**config.mk**
```make
export PLATFORM = ihp-sg13g2
export DESIGN_NAME = better_neighbor_scan_flat
export DESIGN_NICKNAME = d
export VERILOG_FILES = /design/src/rtl/better_neighbor_scan_if.sv /design/src/rtl/better_neighbor_scan.sv /design/src/flat_wrapper.sv
export SDC_FILE = /design/constraint.sdc
export NUM_CORES = 1
export LEC_CHECK = 0
export BUFFER_PORTS_ARGS = -buffer_cell sg13g2_buf_2
export CORE_ASPECT_RATIO = 1.5
export CORE_MARGIN = 25
export CORE_UTILIZATION = 60
export CTS_BUF_LIST = sg13g2_buf_8
export CTS_CLUSTER_SIZE = 7
export DETAILED_ROUTE_END_ITERATION = 7
export HOLD_SLACK_MARGIN = 0.15
export PLACE_DENSITY = 0.85
export SLEW_MARGIN = 20
export SYNTH_ARGS = -nofsm -noshare
export SYNTH_HDL_FRONTEND = slang
export SYNTH_SLANG_ARGS = --single-unit
export TNS_END_PERCENT = 100
```
**constraint.sdc**
```tcl
create_clock -name clock -period 5.11 [get_ports clock]
set_clock_uncertainty 0.2 [all_clocks]
set_input_delay 0.7665 -clock clock [delete_from_list [all_inputs] [get_ports clock]]
set_output_delay 0.7665 -clock clock [all_outputs]
set_load 0.01 [all_outputs]
```
**src/rtl/better_neighbor_scan_if.sv**
```systemverilog
// Bus between the better-neighbour scan stage and its surroundings: scan control,
// cost memory read port, candidate buffer write port and results for the address stage.
interface better_neighbor_scan_if #(
    parameter int unsigned WIDTH = 16
);
    logic             start_scan;
    logic [WIDTH-1:0] num_neighbors;
    logic [WIDTH-1:0] current_cost;
    logic [WIDTH-1:0] cost_addr;
    logic [WIDTH-1:0] cost_rdata;
    logic             cand_we;
    logic [WIDTH-1:0] cand_waddr;
    logic [WIDTH-1:0] cand_wdata;
    logic [WIDTH-1:0] better_neighbor_count;
    logic [WIDTH-1:0] which;
    logic             start_rng_address;
    logic             done_scan;
    logic             no_better;
    logic             busy;

    modport master (
        output start_scan, num_neighbors, current_cost, cost_rdata,
        input  cost_addr, cand_we, cand_waddr, cand_wdata, better_neighbor_count,
               which, start_rng_address, done_scan, no_better, busy
    );

    modport slave (
        input  start_scan, num_neighbors, current_cost, cost_rdata,
        output cost_addr, cand_we, cand_waddr, cand_wdata, better_neighbor_count,
               which, start_rng_address, done_scan, no_better, busy
    );
endinterface

```
**src/rtl/better_neighbor_scan.sv**
```systemverilog
// Walks the neighbour cost memory, compacts the indices of neighbours that beat the
// current cost into the candidate buffer, then hands count and a random word downstream.
module better_neighbor_scan #(
    parameter int unsigned WIDTH     = 16,
    parameter logic [15:0] LFSR_SEED = 16'hACE1,
    parameter bit          STRICT    = 1'b1
) (
    input logic                   clock,
    input logic                   nrst,
    better_neighbor_scan_if.slave bus
);

    typedef enum logic [1:0] {IDLE, SCAN, DRAIN, FINISH} state_t;

    state_t           state;
    state_t           next_state;
    logic [WIDTH-1:0] n_q;
    logic [WIDTH-1:0] cur_q;
    logic [WIDTH-1:0] count;
    logic             rd_valid;
    logic [WIDTH-1:0] rd_idx;
    logic [15:0]      lfsr;
    logic             lfsr_fb;
    logic             is_better;
    logic             last_addr;

    assign lfsr_fb   = lfsr[15] ^ lfsr[13] ^ lfsr[12] ^ lfsr[10];
    assign is_better = STRICT ? (bus.cost_rdata < cur_q) : (bus.cost_rdata <= cur_q);
    assign last_addr = (n_q == '0) || (bus.cost_addr == n_q - WIDTH'(1));

    // NOTE: state and every other flop use <= so all registers update together at the edge.
    always_ff @(posedge clock) begin
        if (!nrst) state <= IDLE;
        else       state <= next_state;
    end

    // NOTE: next_state is defaulted first so no path through the case leaves it unassigned (no latch).
    always_comb begin
        next_state = state;
        case (state)
            IDLE:    if (bus.start_scan) next_state = SCAN;
            SCAN:    if (last_addr)      next_state = DRAIN;
            // The read issued for the last address lands while rd_valid is high.
            DRAIN:   if (!rd_valid)      next_state = FINISH;
            FINISH:  next_state = IDLE;
            default: next_state = IDLE;
        endcase
    end

    always_ff @(posedge clock) begin
        if (!nrst) begin
            lfsr                      <= LFSR_SEED;
            n_q                       <= '0;
            cur_q                     <= '0;
            count                     <= '0;
            rd_valid                  <= 1'b0;
            rd_idx                    <= '0;
            bus.cost_addr             <= '0;
            bus.cand_we               <= 1'b0;
            bus.cand_waddr            <= '0;
            bus.cand_wdata            <= '0;
            bus.better_neighbor_count <= '0;
            bus.which                 <= '0;
            bus.start_rng_address     <= 1'b0;
            bus.done_scan             <= 1'b0;
            bus.no_better             <= 1'b0;
            bus.busy                  <= 1'b0;
        end else begin
            lfsr                  <= {lfsr[14:0], lfsr_fb};
            bus.done_scan         <= 1'b0;
            bus.start_rng_address <= 1'b0;
            bus.busy              <= (next_state != IDLE);

            // Read pipe: the address presented now returns on cost_rdata next cycle.
            rd_valid    <= (state == SCAN) && (n_q != '0);
            rd_idx      <= bus.cost_addr;
            bus.cand_we <= rd_valid && is_better;
            if (rd_valid && is_better) begin
                bus.cand_waddr <= count;
                bus.cand_wdata <= rd_idx;
                count          <= count + WIDTH'(1);
            end

            case (state)
                IDLE: begin
                    if (bus.start_scan) begin
                        n_q           <= bus.num_neighbors;
                        cur_q         <= bus.current_cost;
                        count         <= '0;
                        bus.no_better <= 1'b0;
                        bus.cost_addr <= '0;
                    end
                end
                SCAN: begin
                    if (!last_addr) bus.cost_addr <= bus.cost_addr + WIDTH'(1);
                end
                DRAIN: begin
                    if (!rd_valid) begin
                        bus.done_scan             <= 1'b1;
                        bus.better_neighbor_count <= count;
                        bus.which                 <= WIDTH'(lfsr);
                        // A zero count would hand the address stage a zero divisor.
                        bus.start_rng_address     <= (count != '0);
                        bus.no_better             <= (count == '0);
                    end
                end
                default: ;
            endcase
        end
    end

endmodule

```
**src/flat_wrapper.sv**
```systemverilog
// flat-port wrapper written by rule: the top's interface ports become plain ports
module better_neighbor_scan_flat 
#(
    parameter int unsigned WIDTH     = 16,
    parameter logic [15:0] LFSR_SEED = 16'hACE1,
    parameter bit          STRICT    = 1'b1
)
  (clock, nrst, bus_start_scan, bus_num_neighbors, bus_current_cost, bus_cost_rdata, bus_cost_addr, bus_cand_we, bus_cand_waddr, bus_cand_wdata, bus_better_neighbor_count, bus_which, bus_start_rng_address, bus_done_scan, bus_no_better, bus_busy);
  better_neighbor_scan_if #(.WIDTH(WIDTH)) bus_i ();
  input logic clock;
  input logic nrst;
  input wire logic [$bits(bus_i.start_scan)-1:0] bus_start_scan;
  input wire logic [$bits(bus_i.num_neighbors)-1:0] bus_num_neighbors;
  input wire logic [$bits(bus_i.current_cost)-1:0] bus_current_cost;
  input wire logic [$bits(bus_i.cost_rdata)-1:0] bus_cost_rdata;
  output wire logic [$bits(bus_i.cost_addr)-1:0] bus_cost_addr;
  output wire logic [$bits(bus_i.cand_we)-1:0] bus_cand_we;
  output wire logic [$bits(bus_i.cand_waddr)-1:0] bus_cand_waddr;
  output wire logic [$bits(bus_i.cand_wdata)-1:0] bus_cand_wdata;
  output wire logic [$bits(bus_i.better_neighbor_count)-1:0] bus_better_neighbor_count;
  output wire logic [$bits(bus_i.which)-1:0] bus_which;
  output wire logic [$bits(bus_i.start_rng_address)-1:0] bus_start_rng_address;
  output wire logic [$bits(bus_i.done_scan)-1:0] bus_done_scan;
  output wire logic [$bits(bus_i.no_better)-1:0] bus_no_better;
  output wire logic [$bits(bus_i.busy)-1:0] bus_busy;
  assign bus_i.start_scan = bus_start_scan;
  assign bus_i.num_neighbors = bus_num_neighbors;
  assign bus_i.current_cost = bus_current_cost;
  assign bus_i.cost_rdata = bus_cost_rdata;
  assign bus_cost_addr = bus_i.cost_addr;
  assign bus_cand_we = bus_i.cand_we;
  assign bus_cand_waddr = bus_i.cand_waddr;
  assign bus_cand_wdata = bus_i.cand_wdata;
  assign bus_better_neighbor_count = bus_i.better_neighbor_count;
  assign bus_which = bus_i.which;
  assign bus_start_rng_address = bus_i.start_rng_address;
  assign bus_done_scan = bus_i.done_scan;
  assign bus_no_better = bus_i.no_better;
  assign bus_busy = bus_i.busy;
  better_neighbor_scan #(.WIDTH(WIDTH), .LFSR_SEED(LFSR_SEED), .STRICT(STRICT)) u_core (.clock(clock), .nrst(nrst), .bus(bus_i));
endmodule
```
Yosys cells after proc, flatten, opt, wreduce, memory -nomap -nowiden

Cells that the tools add are included.

Latch bits: 0
Flip-flop bits (word level): 168
Bits in read-only memories: 0
Input port bits: 51
Memories kept: 0
Output and inout port bits: 85
Memory bits (writable): 0
Word-level logic and storage cells: 65

Eq/ne operators: 7
Order comparisons: 1
$add $sub $neg: 3
Reduce and logical (&&, ||, !) cells: 17
Mux-type cells: 14
Bitwise gates (word level): 6
Divide/modulo/power cells: 0
Shifts and indexed selects: 0
Multipliers: 0

Operator list:

| operator              | number |
|---|---|
| $mux 16               | 5 |
| $add 16x1->16 const B | 2 |
| $logic_not 16->1      | 2 |
| $pmux 16 s2           | 1 |
| $reduce_bool 16->1    | 2 |
| $eq 16x16->1          | 1 |
| $lt 16x16->1          | 1 |
| $sub 16x1->16 const B | 1 |
| $pmux 2 s4            | 1 |
| $mux 2                | 3 |
| $ne 2x2->1 const B    | 3 |
| $reduce_and 2->1      | 3 |
| $reduce_and 3->1      | 2 |
| $reduce_bool 2->1     | 3 |
| $eq 2x2->1 const B    | 2 |
| $mux 1                | 3 |
| $not 1->1             | 3 |
| $reduce_or 3->1       | 1 |
| $xor 1x1->1           | 3 |
| $eq 2x1->1 const B    | 1 |
| $logic_and 1x1->1     | 2 |
| $logic_not 2->1       | 1 |
| $pmux 1 s2            | 1 |
| $logic_or 1x1->1      | 1 |

Longest topological paths before layout

Gate-level depths: netlist of the first run.

Depth in word-level cells: 6
Depth in mapped cells: 11
Depth with buffers taken out: 8

Worst setup path before layout of the first run

Ideal clock, no wire load.

Path type: input -> register
From: input port bus_cost_rdata[14]
To: register u_core.count[7]
Cell stages on the path: 10
Setup time: 0.126 ns
Path slack: 2.894 ns
Arrival time: 1.889 ns
Data required time: 4.784 ns
Cell sequence: nor2b_1 a21oi_1 o21ai_1 or4_1 nor4_1 buf_2 o21ai_1 buf_1 or4_1 a21oi_1

Cells in the longest elaborated chain, start to end: 5

Ends and longest elaborated chain:

| element              | RTL line                   | source |
|---|---|---|
| start, declared      | flat_wrapper.sv:15         | `input wire logic [$bits(bus_i.cost_rdata)-1:0] bus_cost_rdata;` |
| $lt 16x16->1 *       | better_neighbor_scan.sv:28 | `assign is_better = STRICT ? (bus.cost_rdata < cur_q) : (bus.cost_rdata <= cur_q);` |
| $logic_and 1x1->1 *  | better_neighbor_scan.sv:78 | `if (rd_valid && is_better) begin` |
| $mux 16 *            | better_neighbor_scan.sv:78 |  |
| $mux 16              | better_neighbor_scan.sv:86 | `if (bus.start_scan) begin` |
| $mux 16 *            | better_neighbor_scan.sv:84 | `case (state)` |
| end signal, assigned | better_neighbor_scan.sv:81 | `count <= count + WIDTH'(1);` |
| end, declared        | better_neighbor_scan.sv:19 | `logic [WIDTH-1:0] count;` |

Every way passes the cells marked *; elsewhere a longest branch is shown, timed or not.
A chain may end at the register's enable or synchronous reset.

Worst setup path after layout of the first run

From: input port bus_cost_rdata[14]
To: register u_core.bus.cand_wdata[3] (netlist name)

Cells in the longest elaborated chain, start to end: 2

Ends and longest elaborated chain:

| element           | RTL line |
|---|---|
| $lt 16x16->1      | better_neighbor_scan.sv:28 |
| $logic_and 1x1->1 | better_neighbor_scan.sv:78 |

No other way between the ends.

==> impl_metrics.env, run 1 <==
export IMPL_taps=0
export IMPL_outcome="complete, but fails checks"
export IMPL_clk_path_buf_depth=3
export IMPL_powerDensity_mw_per_mm2=159
export IMPL_critical_path_cell_chain="buf_2, nor2b_1, a21oi_1, o21ai_1, or4_1, nor4_1, buf_1, nor2_2, buf_1, buf_1, nand2_1, a21oi_1, dlygate4sd3_1"
export IMPL_tritoncts_clock_tree="done"
export IMPL_initial_utilization=0.612
export IMPL_place_gp_congestion=0.544
export IMPL_cp_common_cell="buf_1"
export IMPL_timing_critical_path_slowest_stage_cell="dlygate4sd3_1"
export IMPL_global_route_usage_total=0.112
export IMPL_worst_endpoint_arrival_ns=3.12
export IMPL_synthCells=843
export IMPL_die_area_sq_mm=0.0431
export IMPL_synth_seq_cells=168
export IMPL_cts_root_buffer="buf_8"
export IMPL_grt_start_max_net_pins=17
export IMPL_vias_per_cell=5.78
export IMPL_final_layout_size_suffix_gt1_frac=0.146
export IMPL_dp_worst_setup_slack_ns=2.24
export IMPL_final_core_utilization=0.827
export IMPL_router_iterations_before_antenna_repair=5
export IMPL_crit_type="in -> reg"
export IMPL_grt_ovfl_total=0
export IMPL_finalWorstPathRequiredPeriod_ns=3.12
export IMPL_dr_first_iter_drc_count=638
export IMPL_setup_slack_ns=1.99
export IMPL_synth_seq_area_share=0.557
export IMPL_fp_row_count=50
export IMPL_timing_fmax_mhz=320
export IMPL_cap_violations=0
export IMPL_rsz0062_at_grt="no"
export IMPL_fin_crit_sh=0.611
export IMPL_max_slew_margin=0.836
export IMPL_initial_antenna_violation_count=0
export IMPL_violations="fanout limit"
export IMPL_route_detailed_wl_per_inst_um=27.3
export IMPL_final_setup_viol_count=0
export IMPL_static_leakage_power_nw=425
export IMPL_synth_cell_area_sq_mm=0.0148
export IMPL_ant_nets=0
export IMPL_ff2ff_setup_slack_ns=2.28
export IMPL_core_area_sq_mm=0.0241
export IMPL_cts_made_buffers=49
export IMPL_ys_warn_count=1
export IMPL_timing_critical_path_to_type="flop"
export IMPL_detailed_place_hpwl_mm=21.8
export IMPL_critical_path_startpoint_type="input port"
export IMPL_worst_setup_hold_path_clk_slew_ns=0.03
export IMPL_clock_sink_count=168
export IMPL_drc=0
export IMPL_number_of_inserted_diodes=0
export IMPL_cp_max_fo=8
export IMPL_worst_endpoint_required_ns=5.10
export IMPL_commonest_cells_after_routing_fill_and_taps_aside="168 x dfrbpq_1, 168 x tiehi, 135 x buf_2"
export IMPL_finalMaxSlewViolations=0
export IMPL_htree_num_levels=5
export IMPL_num_vias=7508
export IMPL_fp_dieH_um=242
export IMPL_grt_pass1_vias=7459
export IMPL_syn_avg_cell_area_sq_um=17.5
export IMPL_worst_skew_pair_latency_ns=0.31
export IMPL_synth_distinct_cells=34
export IMPL_area_growth_pct=35.0
export IMPL_setup_tns_final_ns=0
export IMPL_finish_net_count=1343
export IMPL_dieWidth_um=178
export IMPL_grt_first_pass_wirelength_mm=53.9
export IMPL_postRouteWirelength_mm=35.4
export IMPL_ioPinCount=136
export IMPL_timing_critical_path_slowest_cell_delay_ns=0.41
export IMPL_report_final_hold_viol_count=0
export IMPL_irDropWorstVdd_v=0.00464
export IMPL_timing_hold_worst_class="reg -> reg"
export IMPL_drv_fanout=1
export IMPL_port_buffers=135
export IMPL_max_slew_worst_pin_slew_ns=0.412
==> registers in the layout, summed over array words and instances (netlist names), 2 cells and up <==
| signal | cells |
|---|---|
| u_core.count | 16 |
| u_core.bus.better_neighbor_count | 16 |
| u_core.bus.cand_wdata | 16 |
| u_core.lfsr | 16 |
| u_core.rd_idx | 16 |
| u_core.state | 2 |
| u_core.n_q | 16 |
| u_core.bus.cand_waddr | 16 |
| u_core.bus.which | 16 |
| u_core.cur_q | 16 |
| u_core.bus.cost_addr | 16 |
==> area by class of cell <==
cell class                      instances  area, sq um
Tie cell                              168         1220
Multi-Input combinational cell        583         5840
Fill cell                             846         4180
Clock inverter                          8         43.5
Sequential cell                       168         8230
Timing Repair Buffer                  302         3350
Clock buffer                           49         1160
Inverter                               20          109
==> layer usage <==
layer	wire (um)	GRT usage
Metal4	2820	0.0123
Metal3	13400	0.144
Metal2	19100	0.311
Metal5	66	0
==> synth_stat cells (all sizes together) <==
library cell    n  area, sq um
mux2           42          762
dfrbpq        168         8230
xor2            9          131
nor4           14          163
or4             3         43.5
o21ai          96          871
nand2b         24          218
nand3b          2         25.4
nand4          10          109
xnor2          13          189
a221oi          4         58.1
or3            20          254
nor2           29          214
nor3           16          160
buf            71          588
tiehi           1         7.26
nor2b          24          218
nand2          83          606
nand3          14          127
a21o            5         65.3
or2             4         36.3
and4            4         58.1
and2           65          590
a21oi          95          862
inv            20          109
and3            4         50.8
a22oi           3         32.5
==> final timing paths <==
path / from / endpoint / cells past startpoint
setup / recovery: bus_cost_rdata[14] / u_core.bus.cand_wdata[3] / 13
hold / removal: u_core.bus.cost_addr[8] / u_core.rd_idx[8] / 1
setup reg to reg: u_core.cur_q[4] / u_core.bus.cand_wdata[3] / 12
hold reg to reg: u_core.bus.cost_addr[8] / u_core.rd_idx[8] / 1
==> what timing repair did <==
item,4_1_cts,5_1_grt
gates resized for setup,0,0
hold buffers,101,0
endpoints found under the hold margin,81,0
setup buffers,0,0
==> where the power goes <==
group	switching [mW]	internal (mW)
registers	0.0191	1.82
logic	0.105	0.0975
clock network	0.418	0.707
total	0.542	2.62
==> worst max-delay path: cells and delay by family <==
family / cells / cell delay, ns
buf+inv: 5 / 1.14
simple gates: 5 / 0.91
compound gates: 3 / 0.28
==> cells by family (layout without fill, tap and decap cells) <==
family	count (synthesis)	count (layout)	share of synthesized area
AO/OA/AOI/OAI	203	203	0.128
XOR/XNOR	22	22	0.0216
buffers and inverters	91	379	0.0472
flip-flops	168	168	0.557
multiplexers	42	42	0.0516
other	1	168	0.000491
AND/OR/NAND/NOR	316	316	0.194
==> per-stage QoR <==
stage                     std cells  power [mW]  hold slack, ns  cell area [sq um]
after floorplan                1010        1.99          0.0545              16000
after detailed placement       1140        2.03          0.0637              17100
after global routing           1298        3.25           0.176              20000
final                          1298        3.16           0.156              20000
after CTS                      1298        3.14           0.154              20000
after global placement         1140        2.03          0.0620              17100
Power figures use the tool's default switching activity.
==> inputs of run 2 (changes only) <==
CORE_UTILIZATION = 58   (was 60)
PLACE_DENSITY = 0.82   (was 0.85)
clock period = 3.1 ns   (was 5.11 ns; I/O delays follow)
==> run 2 against run 1 <==
  * The flow still finishes with violations (fanout limit)
  * Combinational power is 63% higher
  * Count of clock-buffer cells in the layout unchanged
  * Sequential power increased by 65%
  * Largest cell class unchanged
  * Cell count grew 0.23%
  * Sequential share of layout area about the same
  * Core utilization decreased by 2.8 points
  * Setup slack worse by 1.5 ns
  * Via count is 1.1% lower
  * Critical path depth shrank 1
  * Non-clock buffer count up 3
==> impl_metrics.env, run 2 (synthesized netlist as in run 1, its figures left out) <==
export IMPL_outcome="complete, but fails checks"
export IMPL_violations="fanout limit"
export IMPL_final_setup_viol_count=0
export IMPL_layoutNonFillerInstCount=1301
export IMPL_initial_utilization=0.591
export IMPL_worst_endpoint_required_ns=3.09
export IMPL_irDropWorstVdd_v=0.00329
export IMPL_grt_start_max_net_pins=17
export IMPL_critical_path_startpoint_type="input port"
export IMPL_critPathTopFamily="buffers and inverters"
export IMPL_initial_antenna_violation_count=0
export IMPL_ff2ff_path_depth=12
export IMPL_critical_path_n_buffers_inverters=5
export IMPL_powerDensity_mw_per_mm2=260
export IMPL_max_slew_margin=0.848
export IMPL_worst_endpoint_arrival_ns=2.55
export IMPL_cts_root_buffer="buf_8"
export IMPL_postcts_resize_cnt=0
export IMPL_grt_pass1_vias=7284
export IMPL_routed_wl_metal3_mm=12.8
export IMPL_drc=0
export IMPL_worst_r2r_startpoint="u_core.cur_q[7]"
export IMPL_r2r_end="u_core.bus.cand_wdata[7]"
export IMPL_ioPinCount=136
export IMPL_fp_dieH_um=245
export IMPL_clk_path_buf_depth=3
export IMPL_finalWorstPathRequiredPeriod_ns=2.57
export IMPL_num_vias=7429
export IMPL_place_gp_congestion=0.530
export IMPL_ant_nets=0
export IMPL_area_growth_pct=35.1
export IMPL_detailed_place_hpwl_mm=22.1
export IMPL_cp_max_fo=8
export IMPL_timing_critical_path_to_type="flop"
export IMPL_port_buffers=135
export IMPL_timing_hold_worst_start="u_core.lfsr[13]"
export IMPL_core_area_sq_mm=0.0250
export IMPL_tritoncts_clock_tree="done"
export IMPL_hold_path_cell_count=2
export IMPL_grt_ovfl_total=0
export IMPL_final_layout_size_suffix_gt1_frac=0.146
export IMPL_router_iterations_before_antenna_repair=4
export IMPL_taps=0
export IMPL_clock_sink_count=168
export IMPL_global_route_usage_total=0.0993
export IMPL_cts_made_buffers=49
export IMPL_worst_skew_pair_latency_ns=0.30
export IMPL_holdPathEnd="u_core.bus.which[13]"
export IMPL_static_leakage_power_nw=470
export IMPL_dp_cells=1145
export IMPL_finish_net_count=1346
export IMPL_setup_tns_final_ns=0
export IMPL_dieWidth_um=180
export IMPL_worst_setup_hold_path_clk_slew_ns=0.03
export IMPL_die_area_sq_mm=0.0443
export IMPL_number_of_inserted_diodes=0
export IMPL_finalMaxSlewViolations=0
export IMPL_critical_path_cell_chain="buf_2, nor2b_1, a21oi_1, o21ai_1, or4_1, nor4_1, buf_1, buf_1, buf_1, o21ai_1, a21oi_1, dlygate4sd3_1"
export IMPL_commonest_cells_after_routing_fill_and_taps_aside="168 x dfrbpq_1, 168 x tiehi, 135 x buf_2"
export IMPL_cts_repair_timing_setup_buffer_count=0
export IMPL_dr_wl_metal4_mm=1.86
export IMPL_wl_metal2_mm=18.4
export IMPL_timing_critical_path_slowest_cell_delay_ns=0.39
export IMPL_ff2ff_setup_slack_ns=0.56
export IMPL_fin_crit_sh=0.829
export IMPL_timing_fmax_mhz=389
export IMPL_dr_first_iter_drc_count=625
export IMPL_postRouteWirelength_mm=33.1
export IMPL_crit_type="in -> reg"
export IMPL_htree_num_levels=5
export IMPL_rsz0062_at_grt="no"
export IMPL_drv_fanout=1
export IMPL_vias_per_cell=5.71
export IMPL_report_final_hold_viol_count=0
export IMPL_fp_row_count=51
export IMPL_cap_violations=0
export IMPL_route_top_layer_used="Metal5"
export IMPL_timing_critical_path_slowest_stage_cell="dlygate4sd3_1"
export IMPL_cp_common_cell="buf_1"
export IMPL_route_detailed_wl_per_inst_um=25.4
export IMPL_grt_first_pass_wirelength_mm=51.5
export IMPL_max_slew_worst_pin_slew_ns=0.381
export IMPL_timing_hold_worst_class="reg -> reg"
==> run 2: routing by layer <==
| layer | GRT usage | up-vias |
|---|---|---|
| Metal2 | 0.278 | 3388 |
| Metal3 | 0.133 | 280 |
| Metal4 | 0.00407 | 2 |
| Metal5 | 0 | - |
| Metal1 | - | 3759 |
==> run 2: repair_timing <==
item                                   4_1_cts  5_1_grt
hold buffers                                99        0
setup endpoints to repair                    0        0
endpoints found under the hold margin       80        0
==> run 2: tightest hold or removal path: stages (launching register included) <==
cell and delay, ns:
dfrbpq_1 0.19, nand2_1 0.06, a21oi_1 0.06
==> run 2: cell type report <==
cell class | instances | area, sq um
multi-input cells | 583 | 5840
inverters | 20 | 109
flip-flops and latches | 168 | 8230
clock inverters | 8 | 43.5
repair buffers | 305 | 3360
clock buffers | 49 | 1160
fillers | 963 | 5030
tie cells | 168 | 1220
==> run 2: worst max-delay path by stage <==
stage	slack [ns]	from	depth (start not counted)	end
2_1_floorplan	1.19	bus_cost_rdata[14]	10	u_core.count[7]
3_3_place_gp	0.68	bus_cost_rdata[14]	11	u_core.count[15]
3_5_place_dp	0.62	bus_cost_rdata[14]	11	u_core.count[15]
4_1_cts	0.58	bus_cost_rdata[14]	12	u_core.bus.cand_wdata[6]
5_1_grt	0.32	u_core.cur_q[4]	11	u_core.bus.cand_wdata[10]
6_report	0.53	bus_cost_rdata[14]	12	u_core.bus.cand_wdata[10]
==> run 2: report_power, final <==
group | switching [mW] | internal (mW) | total, mW
clock network | 0.669 | 1.16 | 1.83
logic | 0.170 | 0.161 | 0.331
registers | 0.0312 | 3.00 | 3.03
total | 0.870 | 4.32 | 5.19
==> run 2: metrics by stage <==
| step | hold slack, ns | utilization | area [sq um] | worst slack, ns | total power [mW] |
|---|---|---|---|---|---|
| after floorplan | 0.0545 | - | 16000 | 1.19 | 3.28 |
| after global placement | 0.0602 | 0.686 | 17100 | 0.676 | 3.35 |
| after detailed placement | 0.0652 | 0.686 | 17100 | 0.619 | 3.35 |
| after CTS | 0.152 | 0.799 | 20000 | 0.579 | 5.17 |
| after global routing | 0.168 | 0.799 | 20000 | 0.319 | 5.34 |
| final | 0.139 | 0.799 | 20000 | 0.531 | 5.19 |
==> inputs of run 3 (changes only) <==
clock period = 2.5 ns   (was 3.1 ns; I/O delays follow)
==> run 3 against run 2 <==
  * The flow still finishes with violations (fanout limit)
  * Core utilization is 2.5 points higher
  * Critical path depth is 1 higher
  * Combinational power is 38% higher
  * Sequential share of layout area is 1.3 points lower
  * Count of clock-buffer cells in the layout stayed put
  * Setup slack worse by 0.40 ns
  * Global-route usage is 0.57 points higher
  * Register-to-register slack worse by 0.43 ns
  * Power is 25% higher
  * Critical path type is now reg -> reg
  * First-iteration DRC count is 1.6% higher
==> impl_metrics.env, run 3 (synthesized netlist as in run 1, its figures left out) <==
export IMPL_critical_path_startpoint_type="flop"
export IMPL_clock_sink_count=168
export IMPL_dpl_instance_area_sq_mm=0.0172
export IMPL_final_layout_size_suffix_gt1_frac=0.148
export IMPL_final_setup_viol_count=0
export IMPL_finish_net_count=1386
export IMPL_core_area_sq_mm=0.0250
export IMPL_violations="fanout limit"
export IMPL_ff2ff_path_depth=13
export IMPL_outcome="complete, but fails checks"
export IMPL_max_slew_margin=0.863
export IMPL_finalWorstPathRequiredPeriod_ns=2.37
export IMPL_crit_type="reg -> reg"
export IMPL_router_iterations_before_antenna_repair=5
export IMPL_timing_fmax_mhz=422
export IMPL_fp_dieH_um=245
export IMPL_drv_fanout=1
export IMPL_worst_endpoint_required_ns=2.48
export IMPL_num_vias=7680
export IMPL_route_detailed_wl_per_inst_um=26.4
export IMPL_grt_pass1_vias=7562
export IMPL_post_route_cell_area_sq_mm=0.0206
export IMPL_initial_utilization=0.591
export IMPL_final_core_utilization=0.824
export IMPL_drc=0
export IMPL_postRouteWirelength_mm=35.3
export IMPL_area_growth_pct=39.4
export IMPL_cts_root_buffer="buf_8"
export IMPL_global_route_usage_total=0.105
export IMPL_powerDensity_mw_per_mm2=315
export IMPL_commonest_cells_after_routing_fill_and_taps_aside="168 x dfrbpq_1, 168 x tiehi, 142 x buf_2"
export IMPL_initial_antenna_violation_count=0
export IMPL_clk_path_buf_depth=3
export IMPL_wl_metal2_mm=19.8
export IMPL_port_buffers=135
export IMPL_grt_ovfl_total=0
export IMPL_ioPinCount=136
export IMPL_vias_per_cell=5.73
export IMPL_cap_violations=0
export IMPL_ant_nets=0
export IMPL_dr_wl_metal4_mm=2.14
export IMPL_htree_num_levels=5
export IMPL_finalMaxSlewViolations=0
export IMPL_dieWidth_um=180
export IMPL_detailed_place_hpwl_mm=22.4
export IMPL_grt_first_pass_wirelength_mm=54.1
export IMPL_worst_skew_pair_latency_ns=0.30
export IMPL_cp_max_fo=7
export IMPL_hold_path_cell_count=1
export IMPL_fin_crit_sh=0.948
export IMPL_grt_start_max_net_pins=17
export IMPL_die_area_sq_mm=0.0443
export IMPL_worst_hold_slack_ns=0.154
export IMPL_timing_critical_path_to_type="flop"
export IMPL_irDropWorstVdd_v=0.00644
export IMPL_place_gp_congestion=0.537
export IMPL_static_leakage_power_nw=447
export IMPL_routed_wl_metal3_mm=13.3
export IMPL_timing_hold_worst_class="reg -> reg"
export IMPL_cts_made_buffers=49
export IMPL_report_final_hold_viol_count=0
export IMPL_taps=0
export IMPL_fp_row_count=51
export IMPL_worst_endpoint_arrival_ns=2.35
export IMPL_max_slew_worst_pin_slew_ns=0.343
export IMPL_number_of_inserted_diodes=0
export IMPL_num_fill_cells=903
export IMPL_tritoncts_clock_tree="done"
export IMPL_dr_first_iter_drc_count=635
export IMPL_worst_setup_hold_path_clk_slew_ns=0.03
[run 3: cell count changes in the layout (fill, tap and decap cells not counted)]
cell,change
dlygate4sd3_1,+35
buf_2,+7
buf_1,-2
a21oi_1,-1
a21oi_2,+1
nor4_1,-1
nor4_2,+1
[run 3: worst max-delay path: stages, from the launching register on]
cell	delay, ns
dfrbpq_1	0.20
nor2b_1	0.15
nor3_1	0.06
a221oi_1	0.16
buf_2	0.12
o21ai_1	0.08
nor4_2	0.11
buf_2	0.15
buf_2	0.13
buf_2	0.13
buf_2	0.15
o21ai_1	0.10
a21oi_1	0.10
dlygate4sd3_1	0.39
[run 3: metal layers]
| metal | vias to the layer above | share of wire | track usage |
|---|---|---|---|
| Metal1 | 3839 | - | - |
| Metal2 | 3539 | 0.56 | 0.296 |
| Metal5 | - | 0.0017 | 0 |
| Metal4 | 11 | 0.061 | 0.00685 |
| Metal3 | 291 | 0.38 | 0.136 |
[run 3: timing repair]
action                     in CTS  in global routing
setup buffers                   0                  3
hold endpoints to repair      114                  0
resized for setup               0                  6
hold buffers                  134                  0
setup endpoints to repair       0                 16
[run 3: cell type report]
type / count / area (sq um) / share of cell area
clock inverters: 8 / 43.5 / 0.00211
clock buffers: 49 / 1160 / 0.0561
tie cells: 168 / 1220 / 0.0592
multi-input cells: 583 / 5860 / 0.284
inverters: 20 / 109 / 0.00529
repair buffers: 345 / 3980 / 0.193
flip-flops and latches: 168 / 8230 / 0.400
[run 3: worst paths after layout]
path                                               from  slack (ns)                        to
worst min-delay path            u_core.bus.cost_addr[8]        0.15          u_core.rd_idx[8]
worst min register to register  u_core.bus.cost_addr[8]        0.15          u_core.rd_idx[8]
worst max register to register          u_core.cur_q[3]        0.13  u_core.bus.cand_wdata[9]
worst max-delay path                    u_core.cur_q[3]        0.13  u_core.bus.cand_wdata[9]
[run 3: power by group]
group,switching (mW),internal (mW)
combinational,0.226,0.229
sequential,0.0390,3.72
clock,0.835,1.44
total,1.10,5.39
[run 3: per-stage QoR]
stage	std cells	power (mW)	worst slack, ns	setup TNS, ns
2_1_floorplan	1010	4.06	0.676	0
3_3_place_gp	1147	4.15	0.271	0
3_5_place_dp	1147	4.16	0.208	0
4_1_cts	1338	6.46	0.0417	0
5_1_grt	1341	6.67	-0.0267	-0.0267
6_report	1341	6.49	0.130	0
